<file path="src/rtl/pc_fetch_unit.sv">
// Instruction-fetch stage: owns the PC, fetches over a req/ack handshake and
// holds the fetched word for the decoder until the core asks for the next one.
module pc_fetch_unit #(
  parameter int                ADDR_W   = 32,
  parameter logic [ADDR_W-1:0] RESET_PC = 32'h0000_3000
) (
  input  logic              clk,
  input  logic              rst,
  output logic              imem_req,
  output logic [ADDR_W-1:0] imem_addr,
  input  logic              imem_ack,
  input  logic [31:0]       imem_rdata,
  output logic [31:0]       inst,
  output logic [5:0]        INSTop,
  output logic [5:0]        funct,
  output logic              inst_valid,
  output logic [ADDR_W-1:0] pc,
  output logic [ADDR_W-1:0] pc_plus4,
  input  logic              advance,
  input  logic [1:0]        AddrSrc,
  input  logic              br_taken,
  input  logic [31:0]       reg_target,
  output logic              misalign,
  output logic [31:0]       inst_count
);

  typedef enum logic [1:0] {
    BOOT  = 2'd0,
    FETCH = 2'd1,
    HOLD  = 2'd2
  } state_t;

  state_t            state_r;
  logic [ADDR_W-1:0] pc_r;
  logic [ADDR_W-1:0] pc_plus4_r;
  logic [31:0]       inst_r;
  logic              inst_valid_r;
  logic              imem_req_r;
  logic              misalign_r;
  logic [31:0]       inst_count_r;

  logic [ADDR_W-1:0] br_off_s;
  logic [ADDR_W-1:0] next_pc_s;
  logic              mis_s;

  // Word offset of a branch: sign-extended imm16 scaled by four.
  assign br_off_s = {{(ADDR_W-18){inst_r[15]}}, inst_r[15:0], 2'b00};

  // Next-PC selection from the held instruction and the decoder's source select.
  always_comb begin
    next_pc_s = pc_plus4_r;
    mis_s     = 1'b0;
    case (AddrSrc)
      2'b00: next_pc_s = pc_plus4_r;
      2'b01: begin
        if (br_taken) begin
          next_pc_s = pc_plus4_r + br_off_s;
        end else begin
          next_pc_s = pc_plus4_r;
        end
      end
      2'b10: next_pc_s = {pc_plus4_r[ADDR_W-1:28], inst_r[25:0], 2'b00};
      2'b11: begin
        next_pc_s = {reg_target[ADDR_W-1:2], 2'b00};
        mis_s     = |reg_target[1:0];
      end
      default: next_pc_s = pc_plus4_r;
    endcase
  end

  // Fetch sequencer with all visible outputs registered alongside the state.
  always_ff @(posedge clk or negedge rst) begin
    if (!rst) begin
      state_r      <= BOOT;
      pc_r         <= RESET_PC;
      pc_plus4_r   <= RESET_PC + ADDR_W'(32'd4);
      inst_r       <= 32'd0;
      inst_valid_r <= 1'b0;
      imem_req_r   <= 1'b0;
      misalign_r   <= 1'b0;
      inst_count_r <= 32'd0;
    end else begin
      misalign_r <= 1'b0;
      case (state_r)
        BOOT: begin
          state_r    <= FETCH;
          imem_req_r <= 1'b1;
        end
        FETCH: begin
          if (imem_ack) begin
            inst_r       <= imem_rdata;
            inst_valid_r <= 1'b1;
            imem_req_r   <= 1'b0;
            state_r      <= HOLD;
          end
        end
        HOLD: begin
          // Retire the held instruction and launch the fetch of its successor.
          if (advance) begin
            pc_r         <= next_pc_s;
            pc_plus4_r   <= next_pc_s + ADDR_W'(32'd4);
            inst_count_r <= inst_count_r + 32'd1;
            misalign_r   <= mis_s;
            inst_valid_r <= 1'b0;
            imem_req_r   <= 1'b1;
            state_r      <= FETCH;
          end
        end
        default: begin
          state_r      <= BOOT;
          inst_valid_r <= 1'b0;
          imem_req_r   <= 1'b0;
        end
      endcase
    end
  end

  assign imem_req   = imem_req_r;
  assign imem_addr  = pc_r;
  assign inst       = inst_r;
  assign INSTop     = inst_r[31:26];
  assign funct      = inst_r[5:0];
  assign inst_valid = inst_valid_r;
  assign pc         = pc_r;
  assign pc_plus4   = pc_plus4_r;
  assign misalign   = misalign_r;
  assign inst_count = inst_count_r;

endmodule

</file>
<file path="config.mk">
export PLATFORM = ihp-sg13g2
export DESIGN_NAME = pc_fetch_unit
export DESIGN_NICKNAME = d
export VERILOG_FILES = /design/src/rtl/pc_fetch_unit.sv
export SDC_FILE = /design/constraint.sdc
export NUM_CORES = 1
export LEC_CHECK = 0
export BUFFER_PORTS_ARGS = -buffer_cell sg13g2_buf_2
export CAP_MARGIN = 20
export CORE_MARGIN = 25
export CORE_UTILIZATION = 40
export CTS_CLUSTER_SIZE = 4
export DETAILED_ROUTE_END_ITERATION = 8
export RECOVER_POWER = 50
export SLEW_MARGIN = 40
export SYNTH_ARGS = -nofsm -noshare
export SYNTH_HDL_FRONTEND = slang
export SYNTH_SLANG_ARGS = --single-unit
</file>
<file path="constraint.sdc">
create_clock -name clk -period 2.57 [get_ports clk]
set_input_delay 0.514 -clock clk [delete_from_list [all_inputs] [get_ports clk]]
set_output_delay 0.514 -clock clk [all_outputs]
set_load 0.1 [all_outputs]
</file>
==> results by group, run 1 <==
Run status
  – Outcome: finished with violations
  – Failing checks: max-fanout violations

Clock network
  – CTS Buffer Depth: 3
  – CTS root buffer: buf_8
  – Htree depth: 5
  – Reg clk slew, reported paths: 0.03 ns
  – CTS buffer count: 49
  – TritonCTS clock tree: done
  – Clock Sinks: 130
  – Post-CTS Hold Fix Bufs: 0
  – Clock Latency Late Sink: 0.37 ns

Floorplan
  – Die Y: 256 um
  – Floorplan row count: 54
  – Die area: 65600 um^2
  – Core area: 41900 um^2
  – IO Count: 246
  – Initial Util: 40.5%
  – Tap Cells: 0
  – Die Span X: 256 um

Timing
  – Worst hold slack: 0.284 ns
  – Hold Vio Cnt, Final: 0
  – Clk_skew: 0.0125 ns
  – Slew margin rel.: 81.9%
  – Fin crit share: 93.4%
  – Worst Tran Pin Value: 0.453 ns
  – Final setup viols: 0
  – Max Clk Rate: 417 MHz
  – Final min period: 2.40 ns
  – Max-fanout violation count: 1
  – Final Max Slew Viols: 0

Yosys
  – Main flop type after synthesis: dfrbpq_1
  – XOR/XNOR share of the synthesized area: 6.83%
  – Post-synthesis simple-gate area fraction: 26.0%
  – Cell Area, Synth: 17000 um^2
  – Seq/Total Area, Yosys: 37.5%
  – Yosys reg bits: 130
  – Yosys top cell by area: dfrbpq_1
  – Synthesized instance count: 1199
  – Synth cell count leaders: o21ai_1 (140), buf_1 (131), dfrbpq_1 (130)
  – Compound-Gate Fraction of Synth Area: 14.9%
  – Share of the synthesized area in the top cell type: 37.5%
  – Post-synthesis mux area share: 5.23%
  – Avg Cell Area, Syn: 14.2 um^2
  – Synth warn: 1
  – Syn_nets: 1270
  – Distinct cells, synth: 32
  – Cell with the most instances after synthesis: o21ai_1
  – Largest family of logic cells by synthesized area: simple AND/OR/NAND/NOR gates
  – Top post-synthesis cells by area: dfrbpq_1 (37%), o21ai_1 (7.5%), buf_1 (5.6%)

Pwr
  – Cell Pwr Density: 716 nW/um^2
  – VDD IR max: 11.3 mV
  – Static leakage: 1410 nW

Place
  – Post-DP HPWL: 40100 um
  – Placed inst area: 19400 um^2
  – IO buf count: 245
  – Global placement routability congestion: 0.599

GRT
  – Vias in the first global route: 9774
  – First-pass GRT wire length: 71600 um
  – Tot GR Track Use: 9.63%
  – Initial antenna violation count: 0
  – Grt ovf: 0
  – Largest net degree at the start of global routing: 17

Routing
  – Post-DR wirelength/cell: 31.2 um
  – Routed vias: 9927
  – Wl on Metal2: 23900 um
  – Vias per inst: 6.29
  – WL final: 49200 um
  – Final ANT Viol Nets: 0
  – Initial DRC count: 660
  – DRC viols: 0
  – DR pass1 iterations: 4
  – Wire length on Metal3: 22500 um
  – Metal4 WL: 2750 um

Setup path
  – Worst path required time: 2.81 ns
  – CP Class: register to register
  – CP arrival: 2.64 ns
  – Worst Path Max Fanout: 5
  – Startpoint types: register
  – CP Capture Type: register

Final layout
  – Ant. Diodes: 0
  – Design area: 21300 um^2
  – Nets: 1642
  – Share of layout cells above drive strength 1: 19.7%
  – Area growth syn-to-layout: 25.2%

Hold path
  – Min-delay worst type: register to register

Job
  – Max Cap Viol: 0
[metrics by stage]
step	std cells	utilization, %	total power, mW	setup TNS [ns]	setup slack, ns
final	1577	50.8	15.2	0	0.170
after global routing	1577	50.8	15.9	-0.307	-0.0494
after CTS	1549	50.1	15.1	0	0.00790
after detailed placement	1491	46.3	12.4	-0.316	-0.0622
after global placement	1491	46.3	12.3	-0.00182	-0.00182
after floorplan	1199	-	10.5	-0.0962	-0.0611
[sequential cells by signal (all words and copies together), names as in the netlist]
name / flops
imem_addr: 32
inst: 32
inst_count: 32
inst_valid: 1
misalign: 1
pc_plus4: 30
state_r: 2
[worst max-delay path, stage by stage (launching register included)]
cell      delay [ns]
dfrbpq_1        0.18
nand2b_2        0.12
o21ai_1         0.19
buf_2           0.14
a21oi_2         0.10
nor3_2          0.13
buf_8           0.11
buf_1           0.07
o21ai_1         0.07
a221oi_1        0.27
xnor2_1         0.16
a21o_1          0.15
nand3b_1        0.11
buf_4           0.12
buf_1           0.07
nor3_1          0.10
xnor2_1         0.11
o21ai_1         0.07
[cells by family (layout without fill, tap and decap cells)]
group,count (synthesis),after routing
and+or+nand+nor,478,478
AOI/OAI and AO/OA,253,253
buffers and inverters,209,587
DFF,130,130
xor gates and xnor gates,80,80
muxes,49,49
[timing repair]
action	in CTS	in global routing
pin swaps	2	21
setup buffers	1	28
gates resized for setup	1	19
endpoints found under the setup margin	7	14
[per-layer routing]
metal / track usage [%] / up-vias / part of all wire [%]
Metal5: 0 / - / 0.010
Metal4: 0.292 / 2 / 5.6
Metal3: 15.8 / 404 / 46
Metal2: 23.2 / 4565 / 49
Metal1: - / 4956 / -
[final cells by class]
type | count | area [um^2]
multi-input combinational | 860 | 9120
clock buffer | 55 | 1550
fill | 2523 | 20700
inverter | 45 | 245
sequential | 130 | 6380
timing repair buffer | 485 | 3980
clock inverter | 2 | 10.9
[layout by cell type, fill, tap and decap left out, types with 20 or more instances in the layout]
cell      count
nor2_1       53
nor2b_1      22
mux2_1       49
a21o_1       23
or2_1        26
nand3_1      56
inv_1        47
a221oi_1     22
nand4_1      33
buf_1       264
buf_2       220
buf_8        34
xor2_1       26
dfrbpq_1    122
nor3_1       24
a21oi_1      46
xnor2_1      54
nand2b_1     24
a22oi_1      20
o21ai_1     140
nand2_1     127
and2_1       24
[worst paths after layout]
kind / startpoint / to / slack, ns / cells after the start
worst min register to register: inst_count[2] / inst_count[2] / 0.28 / 1
worst min-delay path: inst_count[2] / inst_count[2] / 0.28 / 1
max in group asynchronous: rst / inst[3] / 1.38 / 4
worst max-delay path: pc_plus4[2] / pc_plus4[27] / 0.17 / 17
min in group asynchronous: rst / imem_addr[31] / 0.60 / 2
worst max register to register: pc_plus4[2] / pc_plus4[27] / 0.17 / 17
[where the power goes]
part,internal [mW],switching [mW]
logic,2.13,6.13
clock network,1.87,0.811
registers,3.75,0.543
(Power assumes the default switching activity.)
==> inputs of run 2 (changes only) <==
--- a/config.mk
+++ b/config.mk
@@ -5,12 +5,14 @@
 export SDC_FILE = /design/constraint.sdc
 export NUM_CORES = 1
 export LEC_CHECK = 0
+export ABC_AREA = 1
 export BUFFER_PORTS_ARGS = -buffer_cell sg13g2_buf_2
 export CAP_MARGIN = 20
 export CORE_MARGIN = 25
 export CORE_UTILIZATION = 40
 export CTS_CLUSTER_SIZE = 4
 export DETAILED_ROUTE_END_ITERATION = 8
+export PLACE_DENSITY = 0.66
 export RECOVER_POWER = 50
 export SLEW_MARGIN = 40
 export SYNTH_ARGS = -nofsm -noshare
==> run 2 against run 1 <==
Core utilization increased by 5.9 points; area after synthesis shrank 16%; the flow finishes with violations (max-fanout violations, negative setup slack); clock skew rose by 0.0070 ns; synthesized cell count fell by 15%.
==> results by group, run 2 <==
Clock network
  – TritonCTS clock tree: done
  – Reg clk slew, reported paths: 0.03 ns (about the same)
  – Clock Sinks: 130 (unchanged)
  – Clock Latency Late Sink: 0.38 ns (about the same)
  – CTS Buffer Depth: 3 (unchanged)
  – Htree depth: 5 (unchanged)
  – CTS buffer count: 49 (unchanged)
  – CTS root buffer: buf_8
  – Post-CTS Hold Fix Bufs: 0 (unchanged)

Setup path
  – Largest stage delay, worst path: 0.19 ns (-0.08 ns)
  – CP max stage cell: dfrbpq_2
  – Startpoint types: register
  – CP Class: register to register
  – Worst path required time: 2.81 ns (about the same)
  – Reg-to-reg startpoint: pc_plus4[2]
  – Most used cell, CP: nand2_2
  – CP arrival: 3.29 ns (+0.65 ns)
  – CP Capture Type: register
  – Worst Path Max Fanout: 3 (-2)
  – CP startpoint: pc_plus4[2]

Timing
  – Setup TNS: -4.41 ns (-4.41 ns)
  – Final min period: 3.05 ns (+0.652 ns)
  – Max-fanout violation count: 1 (unchanged)
  – Slew margin rel.: 78.8% (-3.1 points)
  – Fin worst setup slack: -0.481 ns (-0.652 ns)
  – Max Clk Rate: 328 MHz (-21%)
  – RSZ-0062 raised after global routing: yes
  – Final setup viols: 20 (+20)
  – Worst hold slack: 0.275 ns (-0.00914 ns)
  – Hold Vio Cnt, Final: 0 (unchanged)
  – Fin crit share: 119% (+25 points)
  – Final Max Slew Viols: 0 (unchanged)
  – Clk_skew: 0.0196 ns (+0.00704 ns)
  – Worst Tran Pin Value: 0.531 ns (+0.0780 ns)

Yosys
  – Syn_nets: 1085 (-15%)
  – Main flop type after synthesis: dfrbpq_1
  – Cell Area, Synth: 14300 um^2 (-16%)
  – Yosys top cell by area: dfrbpq_1
  – Avg Cell Area, Syn: 14.1 um^2 (-0.48%)
  – Seq/Total Area, Yosys: 44.5% (+7.0 points)
  – Distinct cells, synth: 32 (unchanged)
  – Synth cell count leaders: nand2_1 (145), dfrbpq_1 (130), inv_1 (121)
  – Cell with the most instances after synthesis: nand2_1
  – Synthesized instance count: 1014 (-15%)
  – Yosys reg bits: 130 (unchanged)
  – Synth warn: 1 (unchanged)
  – Share of the synthesized area in the top cell type: 44.5% (+7.0 points)
  – Top post-synthesis cells by area: dfrbpq_1 (45%), nand2_1 (7.4%), a21oi_1 (6.6%)

Place
  – Placed Cells: 1408 (-5.6%)
  – Worst slack at placement: -0.699 ns (-0.637 ns)
  – Global placement routability congestion: 0.582 (-2.7%)
  – Placed inst area: 17600 um^2 (-9.3%)
  – Post-DP HPWL: 32300 um (-19%)
  – IO buf count: 245 (unchanged)

Final layout
  – Ant. Diodes: 0 (unchanged)
  – Final Non-Filler Cells: 1517 (-3.8%)
  – Share of layout cells above drive strength 1: 25.4% (+5.7 points)
  – Filler cells: 2005 (-21%)
  – Commonest non-fill, non-tap cell in the layout: buf_1
  – Area growth syn-to-layout: 38.5%
  – Nets: 1585 (-3.5%)
  – Design area: 19800 um^2 (-6.9%)
  – Final Util: 56.7% (+5.9 points)
  – FF+latch area: 6390 um^2 (+0.11%)
  – Commonest non-fill, non-tap cells in the layout: buf_1 (323), buf_2 (200), dfrbpq_1 (118)
  – Area occupied by multi-input gates: 6760 um^2 (-26%)

Routing
  – Routed vias: 8305 (-16%)
  – Initial DRC count: 429 (-35%)
  – Post-DR wirelength/cell: 26.6 um (-15%)
  – DRC viols: 0 (unchanged)
  – Final ANT Viol Nets: 0 (unchanged)
  – WL final: 40400 um (-18%)
  – DR pass1 iterations: 4 (unchanged)
  – Vias per inst: 5.47 (-13%)

Floorplan
  – Die Span X: 239 um (-6.6%)
  – Tap Cells: 0 (unchanged)
  – Die area: 57200 um^2 (-13%)
  – Initial Util: 40.9% (+0.41 points)
  – Core area: 34900 um^2 (-17%)
  – Floorplan row count: 49 (-9.3%)
  – Die Y: 239 um (-6.6%)
  – IO Count: 246 (unchanged)

Pwr
  – Static leakage: 1070 nW (-24%)
  – Cell Pwr Density: 752 nW/um^2 (+5.0%)
  – Power, Total: 14.9 mW (-2.2%)
  – VDD IR max: 17.4 mV (+53%)

GRT
  – First-pass GRT wire length: 60100 um (-16%)
  – Largest net degree at the start of global routing: 17 (unchanged)
  – Tot GR Track Use: 9.14% (-0.49 points)
  – Initial antenna violation count: 0 (unchanged)
  – Grt ovf: 0 (unchanged)
  – Vias in the first global route: 8425 (-14%)

Run status
  – Failing checks: max-fanout violations, negative setup slack
  – Outcome: finished with violations

Job
  – Max Cap Viol: 0 (unchanged)

Hold path
  – Min-delay worst type: register to register
  – Hold_sp: inst_count[31]
## run 2: per-layer routing
| layer | GRT usage, % | wire (um) | vias to the layer above |
|---|---|---|---|
| Metal1 | - | - | 4357 |
| Metal2 | 23.1 | 21600 | 3750 |
| Metal3 | 14.3 | 17400 | 195 |
| Metal4 | 0.0678 | 1320 | 3 |
| Metal5 | 0 | 18 | - |
## run 2: logic make-up (layout without fill, tap and decap cells)
| kind of cell | Yosys count | after routing | share of synthesized area (%) |
|---|---|---|---|
| buffers and inverters | 210 | 713 | 9.63 |
| muxes | 28 | 28 | 3.55 |
| AOI/OAI and AO/OA | 190 | 190 | 13.3 |
| DFF | 130 | 130 | 44.5 |
| xor gates and xnor gates | 63 | 63 | 6.39 |
| and+or+nand+nor | 393 | 393 | 22.6 |
## run 2: final cells by class
class                      count  area share, %
inverter                     129           3.80
clock inverter                 2         0.0550
timing repair buffer         530           22.1
sequential                   130           32.3
multi-input combinational    674           34.1
clock buffer                  52           7.70
## run 2: what timing repair did
action                                  4_1_cts  5_1_grt
resized for setup                            42       44
pin swaps                                    10       30
setup buffers                                69       13
endpoints found under the setup margin       18       29
## run 2: worst paths after layout
| kind | end | slack [ns] | cells after the start |
|---|---|---|---|
| worst max-delay path | pc_plus4[30] | -0.48 | 34 |
| worst min-delay path | inst_count[31] | 0.28 | 1 |
| worst max register to register | pc_plus4[30] | -0.48 | 34 |
| worst min register to register | inst_count[31] | 0.28 | 1 |
| max in group asynchronous | inst_count[30] | 1.37 | 4 |
| min in group asynchronous | imem_addr[3] | 0.42 | 1 |
## run 2: critical path, delay by kind of cell (launching register included)
| kind | cells | cell delay (ns) |
|---|---|---|
| and+or+nand+nor | 30 | 2.45 |
| buffers and inverters | 2 | 0.11 |
| AOI/OAI and AO/OA | 2 | 0.18 |
| DFF | 1 | 0.19 |
## run 2: power by group
group	switching, mW	internal [mW]
clock network	0.772	1.86
registers	0.471	3.77
logic	6.10	1.92
==> inputs of run 3 (changes only) <==
--- a/config.mk
+++ b/config.mk
@@ -12,7 +12,6 @@
 export CORE_UTILIZATION = 40
 export CTS_CLUSTER_SIZE = 4
 export DETAILED_ROUTE_END_ITERATION = 8
-export PLACE_DENSITY = 0.66
 export RECOVER_POWER = 50
 export SLEW_MARGIN = 40
 export SYNTH_ARGS = -nofsm -noshare
==> constraint.sdc (replaced) <==
create_clock -name clk -period 3.84 [get_ports clk]
set_input_delay 0.768 -clock clk [delete_from_list [all_inputs] [get_ports clk]]
set_output_delay 0.768 -clock clk [all_outputs]
set_load 0.1 [all_outputs]
==> run 3 against run 2 <==
The run ends with max-fanout violations unresolved; clock-buffer cell count is 3 lower; register-to-register slack better by 0.99 ns; critical path depth is 1 lower; hold slack worse by 0.0043 ns; first-iteration DRC count is 2.3% higher; critical endpoint is now pc_plus4[31]; largest power group unchanged.
==> results by group, run 3 (synthesis results as in run 2) <==
Final layout
  – Nets: 1380 (-13%)
  – Area growth syn-to-layout: 24.9%
  – Final Non-Filler Cells: 1309 (-14%)
  – Design area: 17900 um^2 (-9.8%)
  – Commonest non-fill, non-tap cell in the layout: buf_2
  – Final Util: 51.1% (-5.6 points)
  – Share of layout cells above drive strength 1: 22.6% (-2.8 points)
  – Ant. Diodes: 0 (unchanged)
  – Commonest non-fill, non-tap cells in the layout: buf_2 (191), nand2_1 (147), buf_1 (134)

Setup path
  – Worst path required time: 4.09 ns (+1.28 ns)
  – CP Capture Type: register
  – CP startpoint: AddrSrc[1]
  – CP Class: input pin to register
  – Largest stage delay, worst path: 0.17 ns (-0.02 ns)
  – Reg-to-reg startpoint: inst[1]
  – CP arrival: 3.77 ns (+0.48 ns)
  – Flop-to-flop setup slack: 0.51 ns (+0.99 ns)
  – Startpoint types: input pin
  – CP max stage cell: nor3_2
  – Worst R2R End: pc_plus4[31]
  – Most used cell, CP: nand2_2
  – Worst Reg-to-Reg Cells: 33 (-2.9%)
  – Worst Path Max Fanout: 8 (+5)

Floorplan
  – IO Count: 246 (unchanged)
  – Core area: 34900 um^2 (unchanged)
  – Die Y: 239 um (unchanged)
  – Tap Cells: 0 (unchanged)
  – Die area: 57200 um^2 (unchanged)
  – Floorplan row count: 49 (unchanged)
  – Initial Util: 40.9% (unchanged)
  – Die Span X: 239 um (unchanged)

Hold path
  – Hold_sp: inst_count[31]
  – Min-delay worst type: register to register
  – Hold path endpoint: inst_count[31]
  – WHS Path Cells: 1 (unchanged)

Run status
  – Failing checks: max-fanout violations
  – Outcome: finished with violations

Routing
  – DR pass1 iterations: 4 (unchanged)
  – Post-DR wirelength/cell: 28.4 um (+6.5%)
  – Vias per inst: 5.73 (+4.6%)
  – Final ANT Viol Nets: 0 (unchanged)
  – Wl on Metal2: 19700 um (-9.1%)
  – WL final: 37100 um (-8.1%)
  – DRC viols: 0 (unchanged)
  – Initial DRC count: 439 (+2.3%)
  – Routed vias: 7496 (-9.7%)
  – Wire length on Metal3: 16600 um (-4.7%)
  – Metal4 WL: 836 um (-36%)

Timing
  – Max Clk Rate: 284 MHz
  – Fin crit share: 91.7%
  – Max-fanout violation count: 1 (unchanged)
  – Final min period: 3.52 ns
  – Clk_skew: 0.00762 ns (-0.0119 ns)
  – Final setup viols: 0 (-100%)
  – Final Max Slew Viols: 0 (unchanged)
  – Worst Tran Pin Value: 0.437 ns (-0.0934 ns)
  – RSZ-0062 raised after global routing: no
  – Hold Vio Cnt, Final: 0 (unchanged)
  – Slew margin rel.: 82.6% (+3.7 points)

Clock network
  – TritonCTS clock tree: done
  – Htree depth: 5 (unchanged)
  – Clock Sinks: 130 (unchanged)
  – Clock Latency Late Sink: 0.37 ns (about the same)
  – Reg clk slew, reported paths: 0.03 ns (about the same)
  – Post-CTS sizing: 0 (-100%)
  – CTS root buffer: buf_8
  – CTS buffer count: 49 (unchanged)
  – Post-CTS Hold Fix Bufs: 0 (unchanged)
  – Post-CTS Setup Inserts: 0 (-100%)
  – CTS Buffer Depth: 3 (unchanged)

Pwr
  – VDD IR max: 15.1 mV (-13%)
  – Cell Pwr Density: 534 nW/um^2 (-29%)
  – Static leakage: 1170 nW (+8.8%)

GRT
  – Initial antenna violation count: 0 (unchanged)
  – Largest net degree at the start of global routing: 17 (unchanged)
  – Grt ovf: 0 (unchanged)
  – First-pass GRT wire length: 55600 um (-7.4%)
  – Tot GR Track Use: 8.49% (-0.66 points)
  – Vias in the first global route: 7611 (-9.7%)

Job
  – Max Cap Viol: 0 (unchanged)

Place
  – Placed inst area: 16400 um^2 (-6.8%)
  – IO buf count: 245 (unchanged)
  – Placed Cells: 1251 (-11%)
  – Global placement routability congestion: 0.567 (-2.7%)
  – Post-DP HPWL: 30700 um (-4.9%)
==> run 3: cell count changes in the layout (fill, tap and decap cells not counted), moves of 8 or more <==
cell	before	now
buf_8	43	33
nand2_2	59	25
inv_1	115	123
dfrbpq_1	118	130
buf_2	200	191
nand2_1	113	147
a21oi_1	93	104
a21oi_2	16	5
buf_1	323	134
dfrbpq_2	12	0
==> run 3: per-stage QoR <==
stage                     setup TNS (ns)  hold slack, ns  power (mW)  setup slack [ns]
final                                  0           0.271        9.54             0.320
after global routing                   0           0.307        10.0            0.0201
after CTS                              0           0.276        9.66             0.322
after detailed placement         -0.0685           0.269        7.90           -0.0505
after global placement                 0           0.270        7.87            0.0976
after floorplan                        0           0.262        6.85             0.367
==> run 3: how the worst max path moves through the flow <==
stage,to,slack (ns)
after floorplan,pc_plus4[31],0.37
after global placement,pc_plus4[31],0.1
after detailed placement,pc_plus4[31],-0.05
after CTS,pc_plus4[31],0.32
after global routing,pc_plus4[31],0.02
final,pc_plus4[31],0.32
==> run 3: metal layers <==
layer / vias up / GRT usage [%] / part of all wire, %
Metal3: 135 / 13.6 / 45
Metal2: 3421 / 21.1 / 53
Metal4: 2 / 0 / 2.3
Metal1: 3938 / - / -
Metal5: - / 0 / 0.011
==> run 3: report_power, final <==
part,switching (mW),internal [mW]
clock network,0.499,1.23
logic,3.87,1.08
registers,0.346,2.52
==> run 3: layout make-up <==
class                           instances  area (um^2)
Fill cell                            2102        17100
Multi-Input combinational cell        674         6550
Sequential cell                       130         6370
Timing Repair Buffer                  325         2710
Clock buffer                           49         1500
Inverter                              129          728
Clock inverter                          2         10.9
==> run 3: worst max-delay path: cells and delay by family <==
| family | cells | cell delay (ns) |
|---|---|---|
| and+or+nand+nor | 24 | 2.24 |
| AOI/OAI and AO/OA | 6 | 0.53 |
| buffers and inverters | 3 | 0.20 |
